$ cat src/rtl/track_pkg.sv
// Shared tracking-channel definitions: FSM state encoding, default widths and
// the 3-bit sign-magnitude sample decoder.
package track_pkg;

  localparam int ACC_WIDTH_DEF = 18;
  localparam int CNT_WIDTH_DEF = 15;
  localparam int CA_CHIPS      = 1023;

  typedef enum logic [1:0] {
    IDLE  = 2'd0,
    SYNC  = 2'd1,
    ACCUM = 2'd2
  } state_t;

  // Odd-magnitude mapping: mag 0..3 -> 1,3,5,7, sign bit negates.
  function automatic logic signed [ACC_WIDTH_DEF-1:0] sm3_to_signed(input logic [2:0] s);
    logic signed [ACC_WIDTH_DEF-1:0] mag;
    mag = {{(ACC_WIDTH_DEF-3){1'b0}}, s[1:0], 1'b1};
    return s[2] ? -mag : mag;
  endfunction

endpackage

$ cat src/rtl/sat_adder.sv
// Signed two-operand adder that clamps to the representable range and flags
// when the clamp was applied.
module sat_adder #(
  parameter int W = 18
) (
  input  logic signed [W-1:0] a,
  input  logic signed [W-1:0] b,
  output logic signed [W-1:0] sum,
  output logic                sat
);

  localparam logic [W-1:0] MAX_VAL = {1'b0, {(W-1){1'b1}}};
  localparam logic [W-1:0] MIN_VAL = {1'b1, {(W-1){1'b0}}};

  logic [W:0] full;

  // One extra bit: overflow shows as disagreement of the top two bits.
  assign full = {a[W-1], a} + {b[W-1], b};
  assign sat  = full[W] ^ full[W-1];

  always_comb begin
    sum = full[W-1:0];
    if (sat) sum = full[W] ? MIN_VAL : MAX_VAL;
  end

endmodule

$ cat src/rtl/accum_dump.sv
// Per-channel integrate-and-dump: sums wiped samples over EPOCHS_PER_DUMP code
// epochs and hands the sum/count to the loop processor via valid/ready.
module accum_dump
  import track_pkg::*;
#(
  parameter int ACC_WIDTH       = ACC_WIDTH_DEF,
  parameter int CNT_WIDTH       = CNT_WIDTH_DEF,
  parameter int EPOCHS_PER_DUMP = 1
) (
  input  logic                 clk,
  input  logic                 reset,
  input  logic                 enable,
  input  logic                 sample_valid,
  input  logic [2:0]           sample,
  input  logic                 epoch,
  input  logic                 dump_ready,
  output logic                 dump_valid,
  output logic [ACC_WIDTH-1:0] dump_value,
  output logic [CNT_WIDTH-1:0] dump_count,
  output logic                 dump_sat,
  output logic                 dump_missed,
  output logic [1:0]           fsm_state
);

  // Handshake: a dump transfers on any cycle where dump_valid and dump_ready
  // are both high; while valid is high and ready low the dump_* outputs hold.

  localparam logic [4:0]           EP_LAST = 5'(EPOCHS_PER_DUMP - 1);
  localparam logic [CNT_WIDTH-1:0] CNT_MAX = '1;

  state_t                       state;
  logic signed [ACC_WIDTH-1:0]  acc;
  logic [CNT_WIDTH-1:0]         cnt;
  logic [4:0]                   epoch_cnt;
  logic                         sat_flag;

  logic signed [ACC_WIDTH-1:0]  sample_value;
  logic signed [ACC_WIDTH-1:0]  add_sum;
  logic                         add_sat;
  logic                         terminal;
  logic                         dump_take;

  assign sample_value = ACC_WIDTH'(sm3_to_signed(sample));
  assign fsm_state    = state;

  sat_adder #(.W(ACC_WIDTH)) u_add (
    .a   (acc),
    .b   (sample_value),
    .sum (add_sum),
    .sat (add_sat)
  );

  // enable low wins over everything, so an aborting cycle never dumps.
  assign terminal  = enable && (state == ACCUM) && epoch && (epoch_cnt == EP_LAST);
  assign dump_take = terminal && (!dump_valid || dump_ready);

  always_ff @(posedge clk) begin
    if (!reset) begin
      dump_valid  <= 1'b0;
      dump_value  <= '0;
      dump_count  <= '0;
      dump_sat    <= 1'b0;
      dump_missed <= 1'b0;
    end else begin
      if (dump_take) begin
        dump_valid <= 1'b1;
        dump_value <= acc;
        dump_count <= cnt;
        dump_sat   <= sat_flag;
      end else if (dump_valid && dump_ready) begin
        dump_valid <= 1'b0;
      end
      if (terminal && !dump_take) dump_missed <= 1'b1;
    end
  end

  always_ff @(posedge clk) begin
    if (!reset || !enable) begin
      state     <= IDLE;
      acc       <= '0;
      cnt       <= '0;
      epoch_cnt <= '0;
      sat_flag  <= 1'b0;
    end else begin
      case (state)
        IDLE: begin
          state <= SYNC;
        end
        SYNC: begin
          if (epoch) begin
            state     <= ACCUM;
            acc       <= '0;
            cnt       <= '0;
            epoch_cnt <= '0;
            sat_flag  <= 1'b0;
          end
        end
        ACCUM: begin
          if (terminal) begin
            // A sample coinciding with the terminal epoch opens the new period.
            acc       <= sample_valid ? sample_value : '0;
            cnt       <= sample_valid ? CNT_WIDTH'(1) : '0;
            epoch_cnt <= '0;
            sat_flag  <= 1'b0;
          end else begin
            if (epoch) epoch_cnt <= epoch_cnt + 5'd1;
            if (sample_valid) begin
              acc      <= add_sum;
              sat_flag <= sat_flag | add_sat;
              if (cnt != CNT_MAX) cnt <= cnt + CNT_WIDTH'(1);
            end
          end
        end
        default: begin
          state <= IDLE;
        end
      endcase
    end
  end

endmodule

$ cat config.mk
export PLATFORM = ihp-sg13g2
export DESIGN_NAME = accum_dump
export DESIGN_NICKNAME = d
export VERILOG_FILES = /design/src/rtl/track_pkg.sv /design/src/rtl/sat_adder.sv /design/src/rtl/accum_dump.sv
export SDC_FILE = /design/constraint.sdc
export NUM_CORES = 1
export LEC_CHECK = 0
export ABC_AREA = 1
export CAP_MARGIN = 40
export CORE_MARGIN = 18
export CORE_UTILIZATION = 53
export CTS_BUF_LIST = sg13g2_buf_4
export CTS_CLUSTER_DIAMETER = 200
export DETAILED_ROUTE_END_ITERATION = 12
export DONT_BUFFER_PORTS = 1
export PLACE_DENSITY = 0.81
export SYNTH_ARGS = -nofsm -noshare
export SYNTH_HDL_FRONTEND = slang
export SYNTH_SLANG_ARGS = --single-unit
$ cat constraint.sdc
create_clock -name clk -period 2.4 [get_ports clk]
set_input_delay 0.24 -clock clk [delete_from_list [all_inputs] [get_ports clk]]
set_output_delay 0.24 -clock clk [all_outputs]
set_load 0.02 [all_outputs]
**Word-level counts from Yosys, hierarchy flattened**

Index checks and enable logic that the tools add are counted.

- Register bits after elaboration: 77
- Output and inout port bits: 38
- Logic and storage cells: 70

- Add/subtract/negate cells: 4
- Equality and inequality tests: 7
- Mux-type cells: 26
- Bitwise operators: 3
- Reduce and logical (&&, ||, !) cells: 20

Operator list:

| cell | count |
|---|---|
| $mux W18 | 7 |
| $mux W15 | 4 |
| $pmux W18 S2 | 1 |
| $pmux W15 S2 | 1 |
| $add A18 B18 Y19 | 1 |
| $neg A3 Y18 | 1 |
| $add A15 B1 Y15 const B | 1 |
| $mux W5 | 3 |
| $ne A15 B15 Y1 const B | 1 |
| $pmux W5 S2 | 1 |
| $logic_and A1 B1 Y1 | 6 |
| $mux W1 | 6 |
| $ne A3 B3 Y1 const B | 2 |
| $pmux W2 S3 | 1 |
| $reduce_and A3 Y1 | 2 |
| $add A5 B1 Y5 const B | 1 |
| $logic_not A5 Y1 | 1 |
| $logic_not A1 Y1 | 4 |
| $reduce_and A4 Y1 | 1 |
| $reduce_bool A2 Y1 | 2 |
| $ne A3 B2 Y1 const B | 1 |
| $eq A2 B1 Y1 const B | 1 |
| $eq A2 B2 Y1 const B | 1 |
| $logic_not A2 Y1 | 1 |
| other kinds (8) | 9 |

**Logic depth before layout (Yosys ltp)**

Gate-level depths: netlist of run 1.

- Depth after elaboration: 8
- Mapped depth: 25
- Gate-level depth less buffers: 24

**By module**

Synthesis of run 1 repeated with hierarchy kept, for this count alone.

- Cell total of the unflattened synthesis: 608
- Area total of the unflattened synthesis: 8,246.4 sq um

By module, submodules not included:

| module | times used | cells each | area each (sq um) | sequential area each (sq um) |
|---|---|---|---|---|
| accum_dump | 1 | 437 | 6,724.1 | 3,772.1 |
| sat_adder | 1 | 171 | 1,522.3 | 0.0 |

**Worst setup path after synthesis of run 1**

OpenSTA, ideal clock, no wires.

- Path type: in2reg
- From: input sample[2]
- To: register acc[10]
- Library setup time: 0.119 ns
- Data arrival time: 1.969 ns
- Data required time: 2.281 ns
- Path slack: 0.312 ns
- Stages: 25
- Path buffers: 3
- Path through: buf_16 -> xnor2_1 -> nor2_1 -> a21oi_2 -> o21ai_1 -> nand3_1 -> nand2_2 -> nand3_1 -> nand2_2 -> nand3_1 -> nand2_2 -> nand3_1 -> nand2_2 -> nand3_1 -> nand2_2 -> nand2_2 -> nand2_2 -> nand2_2 -> nand2_2 -> nand2_2 -> o21ai_1 -> buf_4 -> buf_16 -> a21oi_2 -> nor2_2

- Longest elaborated chain between the ends: 7
- Elaborated cells between the ends (all ways): 9

Ends and longest elaborated chain:

| what | line | RTL |
|---|---|---|
| from (decl) | accum_dump.sv:14 | `input logic [2:0] sample,` |
| $mux W18 (*) | track_pkg.sv:19 | `return s[2] ? -mag : mag;` |
| $add A18 B18 Y19 | sat_adder.sv:18 | `assign full = {a[W-1], a} + {b[W-1], b};` |
| $mux W18 / $xor A1 B1 Y1 (equally long branches) | sat_adder.sv:23, sat_adder.sv:19 |  |
| $mux W18 | sat_adder.sv:23 | `if (sat) sum = full[W] ? MIN_VAL : MAX_VAL;` |
| $mux W18 | accum_dump.sv:107 | `if (sample_valid) begin` |
| $mux W18 (*) | accum_dump.sv:99 | `if (terminal) begin` |
| $pmux W18 S2 (*) | accum_dump.sv:85 | `case (state)` |
| to (signal assigned) | accum_dump.sv:101 | `acc <= sample_valid ? sample_value : '0;` |
| to (signal assigned) | accum_dump.sv:108 | `acc <= add_sum;` |
| to (decl) | accum_dump.sv:32 | `logic signed [ACC_WIDTH-1:0] acc;` |

Mark *: on every way between the ends. The rest lies on a longest branch, timed or not. The select of a mux whose other input is x is not followed.
A chain may end at the register's enable or synchronous reset.

**Worst setup path in the final report of run 1**

- From: register acc[1]
- To: register acc[7]

- Longest elaborated chain between the ends: 6
- Elaborated cells between the ends (all ways): 7

Ends and longest elaborated chain:

| what | line |
|---|---|
| $add A18 B18 Y19 (*) | sat_adder.sv:18 |
| $mux W18 / $xor A1 B1 Y1 (equally long branches) | sat_adder.sv:23, sat_adder.sv:19 |
| $mux W18 (*) | sat_adder.sv:23 |
| $mux W18 (*) | accum_dump.sv:107 |
| $mux W18 (*) | accum_dump.sv:99 |
| $pmux W18 S2 (*) | accum_dump.sv:85 |

Marks and branches as above.

==> reports/metrics.yaml, run 1 <==
clkLatencyLatePin_ns: 0.29
finalNetCount: 634
cp_max_fo: 8
hold_violations: 0
final_max_slew_viol_count: 0
fin_cells: 626
path_class: "reg2reg"
wl_um: 12360
drc: 0
grt_pass1_vias: 3519
rows: 31
timing.final.crit_period_ns: 2.180
cts_sinks: 77
grt_usage_pct: 7.046
initial_core_util_pct: 54.94
pwr_density_cell_nw_per_um2: 288.3
ios: 47
crit_path_cell_trace: "inv_1 > nand2_1 > a21oi_2 > o21ai_1 > nand3_1 > nand2_2 > nand3_1 > nand2_2 > nand3_1 > nand2_2 > nand3_1 > nand2_2 > nand3_1 > nand2_2 > nand2_2 > nand2_2 > nand2_2 > nand2_2 > nand2_2 > o21ai_1 > buf_4 > a21oi_2 > nor2_2"
synth.ff_latch_count: 77
synthFlopType: "dfrbpq_1"
synth_most_common_cell: "inv_1"
worst_slew_pin_slew_ns: 0.3074
dp_cells: 602
seq_area_um2: 3774
antenna_cells: 0
netlist_area_um2: 7787
synth.top_cell.area_share_pct: 48.44
drv_fanout: 1
cp.arrival_ns: 2.35
drive_gt1_share_pct: 9.744
power.leakage_uw: 0.3842
period_share_pct: 90.85
synth_top_area_cell: "dfrbpq_1"
drt_pass1_iterations: 5
multi_input_area_um2: 3239
path_clk_slew_ns: 0.05
hold_buffers: 0
drt-wirelength-per-cell_um: 19.74
yosysSeqAreaShare_pct: 48.44
cts_buffers: 17
crit_top_cell: "nand2_2"
peakVddDrop_v: 0.004519
cts_tree: "done"
die_h_um: 157.2
final_cell_area_um2: 8553
area_growth_pct: 9.832
postLayoutCoreUtil_pct: 60.34
root_buffer: "buf_4"
fin_setup_tns_ns: 0
max_freq_mhz: 458.6
fin_worst_skew_ns: 0.007905
netlist_instances: 528
synthTopCellsByArea: "dfrbpq_1 (48%), o21ai_1 (9.0%), a21oi_1 (8.2%)"
fp.dieArea_um2: 24720
fillers: 764
viasPerCell: 5.478
yosysWarningCount: 1
clockBufferDepth: 2
outcome: "finished with violations"
end_kind: "register"
nWellTaps: 0
violations: "fanout limit"
syn_area_per_cell_um2: 14.75
max_stage_delay_ns: 0.20
place_congestion: 0.4818
hp-class: "in2reg"
drtAntennaViolNets: 0
max-slew-margin-rel_pct: 87.74
cap_violations: 0
setup_viol: 0
synthTopCellsByCount: "inv_1 (83), dfrbpq_1 (77), o21ai_1 (77)"
startpoint_type: "register"
route.vias.total: 3429
antenna_found_initial: 0
grt_max_degree: 37
overflow: 0
place_area_um2: 8232
io_buffers: 0
yosysUniqueCellTypes: 28
hpwl_um: 9734
core_area_um2: 14170
htreeDepth: 4
critPathSlowestCell: "dfrbpq_2"
drt-initial-drc-count: 204
required_ns: 2.57
holdWs_ns: 0.04708
die_width_um: 157.2
grt_pass1_wl_um: 20300
## per-layer routing
layer / vias up / track usage [%] / wire length [um]
Metal3: 68 / 11.33 / 5518
Metal1: 1894 / - / -
Metal5: - / 0.01461 / 13
Metal2: 1465 / 17.48 / 6586
Metal4: 2 / 0.01853 / 237
## power breakdown
group          switching, uW  internal (uW)  total (uW)
logic                   98.0           52.2         150
registers               17.1           1760        1770
clock network            281            261         543
## layout by cell type (no fill, tap or decap), drive strengths merged, types with 3 or more instances in the layout
cell type	synthesis	layout
nor2b	6	6
nand4	4	4
tiehi	1	77
xor2	18	18
nand2	48	48
dfrbpq	77	77
nor2	48	48
inv	85	88
buf	26	45
a21o	3	3
o21ai	77	77
a21oi	81	81
nor3	15	15
nand3	18	18
xnor2	13	13
## repair_timing
item	in CTS	in global routing
setup buffers	0	4
gates resized for setup	0	4
setup endpoints to repair	0	13
## flip-flops by register name, indices dropped and copies added (netlist names)
signal / cells
acc: 18
dump_value: 18
cnt: 15
dump_count: 15
epoch_cnt: 5
fsm_state: 2
dump_missed: 1
dump_sat: 1
dump_valid: 1
sat_flag: 1
## layout make-up
cell class              count  share of cell area (%)
repair buffers             28                   2.949
inverters                  85                   5.452
tie cells                  77                   6.534
flip-flops and latches     77                   44.12
clock buffers              17                   2.885
multi-input cells         339                   37.87
clock inverters             3                  0.1909
## cell families after synthesis
family,share of synthesized area (%)
flops,48.44
xor+xnor,5.778
other cells,0.09320
buf+inv,9.925
compound gates,19.80
simple gates,15.96
## path summary, 6_finish.rpt
path | startpoint | end | slack, ns | cells past startpoint
max | acc[1] | acc[7] | 0.22 | 23
min | reset | dump_value[6] | 0.05 | 2
min reg2reg | sat_flag | sat_flag | 0.31 | 2
max reg2reg | acc[1] | acc[7] | 0.22 | 23
## metrics by stage
stage	worst slack (ns)	total power [uW]
after floorplan	0.3119	1929
after global placement	0.1526	1933
after detailed placement	0.04518	1938
after CTS	0.1589	2475
after global routing	-0.002822	2548
final	0.2196	2466
## critical path, delay by kind of cell (launching register included)
| family | cells | cell delay [ns] |
|---|---|---|
| AOI/OAI and AO/OA | 4 | 0.45 |
| and+or+nand+nor | 17 | 1.19 |
| buffers and inverters | 2 | 0.23 |
| DFF | 1 | 0.20 |
(Power assumes the default switching activity.)
==> run 2: changes to the inputs <==
Settings changed: RECOVER_POWER from default to 50, SYNTH_HIERARCHICAL from default to 1.
==> reports/metrics.yaml, run 2 <==
synth.top_cell.area_share_pct: 45.74  # -2.7 points
hold_buffers: 0  # unchanged
synth_comb_area_leader: "simple AND/OR/NAND/NOR gates"
pwr_density_cell_nw_per_um2: 274.8  # -4.7%
synth_most_common_cell: "nand2_1"
netlist_instances: 608  # +15%
drt-wirelength-per-cell_um: 20.05  # +1.6%
power_frac_clock_pct: 22.1  # about the same
synth_top_area_cell: "dfrbpq_1"
final_cell_mix: "nand2_1 (126), inv_1 (86), tiehi (79)"
pre_cts_slack_ns: 0.02076  # -0.02441 ns
grt_usage_pct: 7.741  # +0.69 points
critPathSlowestCell: "dfrbpq_2"
core_area_um2: 15040  # +6.1%
peakVddDrop_v: 0.008059  # +78%
final_cell_area_um2: 9096  # +6.3%
r2r_cells: 27  # +17%
worst_slew_pin_slew_ns: 0.3717  # +0.06433 ns
cap_violations: 0  # unchanged
switchingPower_uw: 416.8  # +5.1%
max_freq_mhz: 469.2  # +2.3%
place_congestion: 0.4746  # -1.5%
whs_path_depth: 2  # unchanged
setup_ws_ns: 0.2686  # +0.04900 ns
required_ns: 2.56  # about the same
clkLatencyLatePin_ns: 0.29  # about the same
period_share_pct: 88.81  # -2.0 points
yosysUniqueCellTypes: 31  # +11%
reg_top3: "acc x18, dump_value x18"
hold_violations: 0  # unchanged
area_growth_pct: 10.30
cp.arrival_ns: 2.30  # -0.05 ns
overflow: 0  # unchanged
timing.final.crit_period_ns: 2.131  # -0.04900 ns
postLayoutCoreUtil_pct: 60.49  # +0.14 points
fin_setup_tns_ns: 0  # unchanged
path_class: "reg2reg"
outcome: "finished with violations"
crit_top_cell: "nand2_2"
drc: 0  # unchanged
yosysSeqAreaShare_pct: 45.74  # -2.7 points
synth_xor_area_share_pct: 3.520  # -2.3 points
end_kind: "register"
startpoint_type: "register"
synthTopCellsByArea: "dfrbpq_1 (46%), nand2_1 (11%), a21oi_1 (7.5%)"
synth.area.mux_share_pct: 0  # unchanged
synthTopCellsByCount: "nand2_1 (125), inv_1 (82), dfrbpq_1 (77)"
synth.ff_latch_count: 77  # unchanged
p_comb_share_pct: 6.9  # +0.8 points
die_h_um: 160.7  # +2.2%
antenna_found_initial: 0  # unchanged
finalNetCount: 722  # +14%
wl_um: 14310  # +16%
rsz0062_at_grt: "no"
switching_share_pct: 16.67  # +0.60 points
synthFlopType: "dfrbpq_1"
drt_pass1_iterations: 5  # unchanged
initial_core_util_pct: 54.84  # -0.10 points
r2r_end: "acc[9]"
antenna_cells: 0  # unchanged
fp.dieArea_um2: 25840  # +4.5%
rows: 32  # +3.2%
dp_cells: 692  # +15%
root_buffer: "buf_4"
hpwl_um: 10870  # +12%
nWellTaps: 0  # unchanged
synth-simple-area-share_pct: 27.28  # +11 points
drive_gt1_share_pct: 8.263  # -1.5 points
power.leakage_uw: 0.4080  # +6.2%
max_stage_delay_ns: 0.22  # +0.02 ns
htreeDepth: 4  # unchanged
violations: "fanout limit"
synth-compound-area-share_pct: 14.92  # -4.9 points
regToRegStartpoint: "acc[0]"
cp_max_fo: 8  # unchanged
r2r_slack_ns: 0.27  # +0.05 ns
drt-initial-drc-count: 312  # +53%
cts_sinks: 77  # unchanged
ios: 47  # unchanged
p_seq_share_pct: 71.0  # -0.9 points
io_buffers: 0  # unchanged
netlist_area_um2: 8246  # +5.9%
route.vias.total: 4012  # +17%
syn_area_per_cell_um2: 13.56  # -8.0%
place_area_um2: 8825  # +7.2%
cts_tree: "done"
cts_buffers: 17  # unchanged
fin_cells: 714  # +14%
hp-class: "in2reg"
grt_pass1_vias: 3829  # +8.8%
drtAntennaViolNets: 0  # unchanged
yosysWarningCount: 4  # +3
p_int_uw: 2083  # +0.66%
layout.cells.most_common: "nand2_1"
viasPerCell: 5.619  # +2.6%
crit_start: "acc[0]"
die_width_um: 160.7  # +2.2%
drv_fanout: 1  # unchanged
grt_pass1_wl_um: 23400  # +15%
clockBufferDepth: 2  # unchanged
path_clk_slew_ns: 0.05  # about the same
grt_max_degree: 37  # unchanged
fin_worst_skew_ns: 0.01004  # +0.002135 ns
crit_end: "acc[9]"
max-slew-margin-rel_pct: 85.17  # -2.6 points
setup_viol: 0  # unchanged
final_max_slew_viol_count: 0  # unchanged
run 2: area by class of cell:
class / instances / area [um^2]
Fill cell: 810 / 5942
Sequential cell: 77 / 3776
Clock buffer: 17 / 246.8
Tie cell: 79 / 573.4
Multi-Input combinational cell: 421 / 3752
Inverter: 84 / 459.0
Timing Repair Buffer: 33 / 272.2
Clock inverter: 3 / 16.33
run 2: cell families (layout without fill, tap and decap cells):
family,Yosys count,after routing
buf+inv,109,137
xor+xnor,20,20
simple gates,268,268
flops,77,77
other cells,1,79
compound gates,133,133
run 2: how the worst min path moves through the flow:
stage,from,endpoint,slack [ns]
after floorplan,sat_flag,sat_flag,0.26
after global placement,epoch_cnt[4],epoch_cnt[4],0.30
after detailed placement,epoch_cnt[4],epoch_cnt[4],0.31
after CTS,reset,dump_value[6],0.04
after global routing,reset,dump_value[7],0.01
final,reset,dump_value[7],0.04
run 2: metrics by stage:
| step | total power (uW) | hold WS [ns] |
|---|---|---|
| floorplan | 1940 | 0.2632 |
| global placement | 1959 | 0.2958 |
| global route | 2596 | 0.01026 |
| CTS | 2515 | 0.04093 |
| detailed placement | 1966 | 0.3070 |
| finish | 2500 | 0.03953 |
run 2: what timing repair did:
item,4_1_cts,5_1_grt
setup endpoints to repair,0,16
setup buffers,0,2
gates resized for setup,0,5
run 2: layer usage:
layer | part of all wire [%] | track usage, % | vias to the layer above | routed length (um)
Metal3 | 38 | 10.82 | 119 | 5468
Metal4 | 4.5 | 0.1762 | 2 | 646
Metal1 | - | - | 2130 | -
Metal2 | 57 | 21.27 | 1761 | 8170
Metal5 | 0.19 | 0 | - | 27
run 2: worst max-delay path: cells and delay by family (launching register included):
kind | cells | cell delay, ns
flops | 1 | 0.22
simple gates | 24 | 1.45
buf+inv | 1 | 0.13
compound gates | 2 | 0.23
run 2: power by group through the flow:
stage               registers, uW  clock network [uW]  logic [uW]
finish                       1780                 552         172
global route                 1770                 626         195
CTS                          1770                 571         169
detailed placement           1800                   0         168
global placement             1800                   0         162
floorplan                    1790                   0         147
==> run 3: changes to the inputs <==
Settings changed: CORE_ASPECT_RATIO from default to 1.5.
==> reports/metrics.yaml, run 3 (synthesis results as in run 2) <==
hp-class: "in2reg"
pwr_density_cell_nw_per_um2: 273.0  # -0.67%
ios: 47  # unchanged
drv_fanout: 1  # unchanged
path_clk_slew_ns: 0.05  # about the same
switching_share_pct: 16.69  # +0.019 points
grt_pass1_vias: 3762  # -1.7%
required_ns: 2.56  # about the same
crit_family: "simple AND/OR/NAND/NOR gates"
crit_top_cell: "nand2_2"
whs_path_depth: 2  # unchanged
cp_max_fo: 8  # unchanged
fp.dieArea_um2: 26020  # +0.72%
peakVddDrop_v: 0.003651  # -55%
p_comb_share_pct: 7.0  # about the same
htreeDepth: 4  # unchanged
max-slew-margin-rel_pct: 89.81  # +4.6 points
final_cell_mix: "nand2_1 (125), inv_1 (86), tiehi (79)"
clkLatencyLatePin_ns: 0.30  # about the same
area_growth_pct: 11.11
grt_pass1_wl_um: 23640  # +1.0%
holdPathEnd: "dump_value[2]"
cts_sinks: 77  # unchanged
cp.arrival_ns: 2.36  # +0.06 ns
core_area_um2: 15310  # +1.8%
violations: "fanout limit"
r2r_cells: 25  # -7.4%
drc: 0  # unchanged
path_class: "reg2reg"
antenna_cells: 0  # unchanged
worst_slew_pin_slew_ns: 0.2555  # -0.1162 ns
root_buffer: "buf_4"
timing.final.crit_period_ns: 2.205  # +0.07380 ns
die_width_um: 137.8  # -14%
grt_usage_pct: 7.954  # +0.21 points
critPathSlowestCell: "dfrbpq_2"
fin_worst_skew_ns: 0.01129  # +0.001252 ns
power_frac_clock_pct: 22.0  # about the same
fin_setup_tns_ns: 0  # unchanged
grt_max_degree: 37  # unchanged
cp_num_buf_inv: 1  # unchanged
cap_violations: 0  # unchanged
max_stage_delay_ns: 0.21  # about the same
max_freq_mhz: 453.5  # -3.3%
min-delay-start: "reset"
overflow: 0  # unchanged
io_buffers: 0  # unchanged
outcome: "finished with violations"
hpwl_um: 11370  # +4.6%
wl_um: 14610  # +2.1%
drtAntennaViolNets: 0  # unchanged
cts_tree: "done"
drt-initial-drc-count: 324  # +3.8%
final_max_slew_viol_count: 0  # unchanged
place_congestion: 0.4922  # +3.7%
end_kind: "register"
p_int_uw: 2084  # about the same
setup_viol: 0  # unchanged
drt-wirelength-per-cell_um: 20.23  # +0.92%
cts_buffers: 17  # unchanged
hold_buffers: 0  # unchanged
drt_pass1_iterations: 5  # unchanged
reg_top3: "acc x18, dump_value x18"
r2r_end: "acc[12]"
nWellTaps: 0  # unchanged
finalNetCount: 730  # +1.1%
p_seq_share_pct: 71.0  # about the same
r2r_slack_ns: 0.19  # -0.07 ns
drive_gt1_share_pct: 8.310  # +0.047 points
viasPerCell: 5.675  # +0.99%
clockBufferDepth: 2  # unchanged
power.leakage_uw: 0.4131  # +1.2%
crit_start: "acc[1]"
rows: 40  # +25%
route.vias.total: 4097  # +2.1%
startpoint_type: "register"
regToRegStartpoint: "acc[1]"
layout.cells.most_common: "nand2_1"
die_h_um: 188.8  # +17%
initial_core_util_pct: 53.85  # -0.99 points
antenna_found_initial: 0  # unchanged
hold_violations: 0  # unchanged
period_share_pct: 91.89  # +3.1 points
total_power_uw: 2501  # about the same
switchingPower_uw: 417.5  # +0.18%
## run 3: layout make-up
type                       count  area [um^2]
sequential                    77         3776
tie                           79        573.4
timing repair buffer          41        333.9
clock buffer                  17        246.8
inverter                      84        459.0
fill                         873         6151
clock inverter                 3        16.33
multi-input combinational    421         3758
## run 3: metrics by stage
stage               cells  area, um^2  utilization (%)  setup WS [ns]  hold slack (ns)
global placement      696        8838            57.71         0.1518           0.2924
detailed placement    696        8838            57.71      -0.004935           0.2985
CTS                   716        9101            59.43         0.1153          0.03593
finish                722        9163            59.83         0.1948          0.03333
global route          722        9163            59.83      -0.009415          0.02269
floorplan             686        8813                -         0.3298           0.2632
## run 3: metal layers
layer | global-route usage (%) | wire (um)
Metal3 | 9.772 | 5017
Metal5 | 0 | 27
Metal4 | 0 | 681
Metal2 | 23.93 | 8880
## run 3: repair_timing
item	in CTS	in global routing
endpoints found under the hold margin	0	0
resized for setup	0	7
setup buffers	0	6
setup endpoints to repair	0	14
## run 3: worst max path at each step
stage          endpoint  depth (start not counted)
2_1_floorplan   acc[10]                         28
3_3_place_gp     acc[4]                         28
3_5_place_dp     acc[5]                         25
5_1_grt         acc[12]                         27
6_report        acc[12]                         25
4_1_cts          acc[5]                         25
## run 3: power by group through the flow
stage	clock network (uW)	logic [uW]	registers, uW
after floorplan	0	147	1790
after global placement	0	163	1800
after detailed placement	0	169	1800
after CTS	566	170	1780
after global routing	611	196	1780
final	551	175	1780
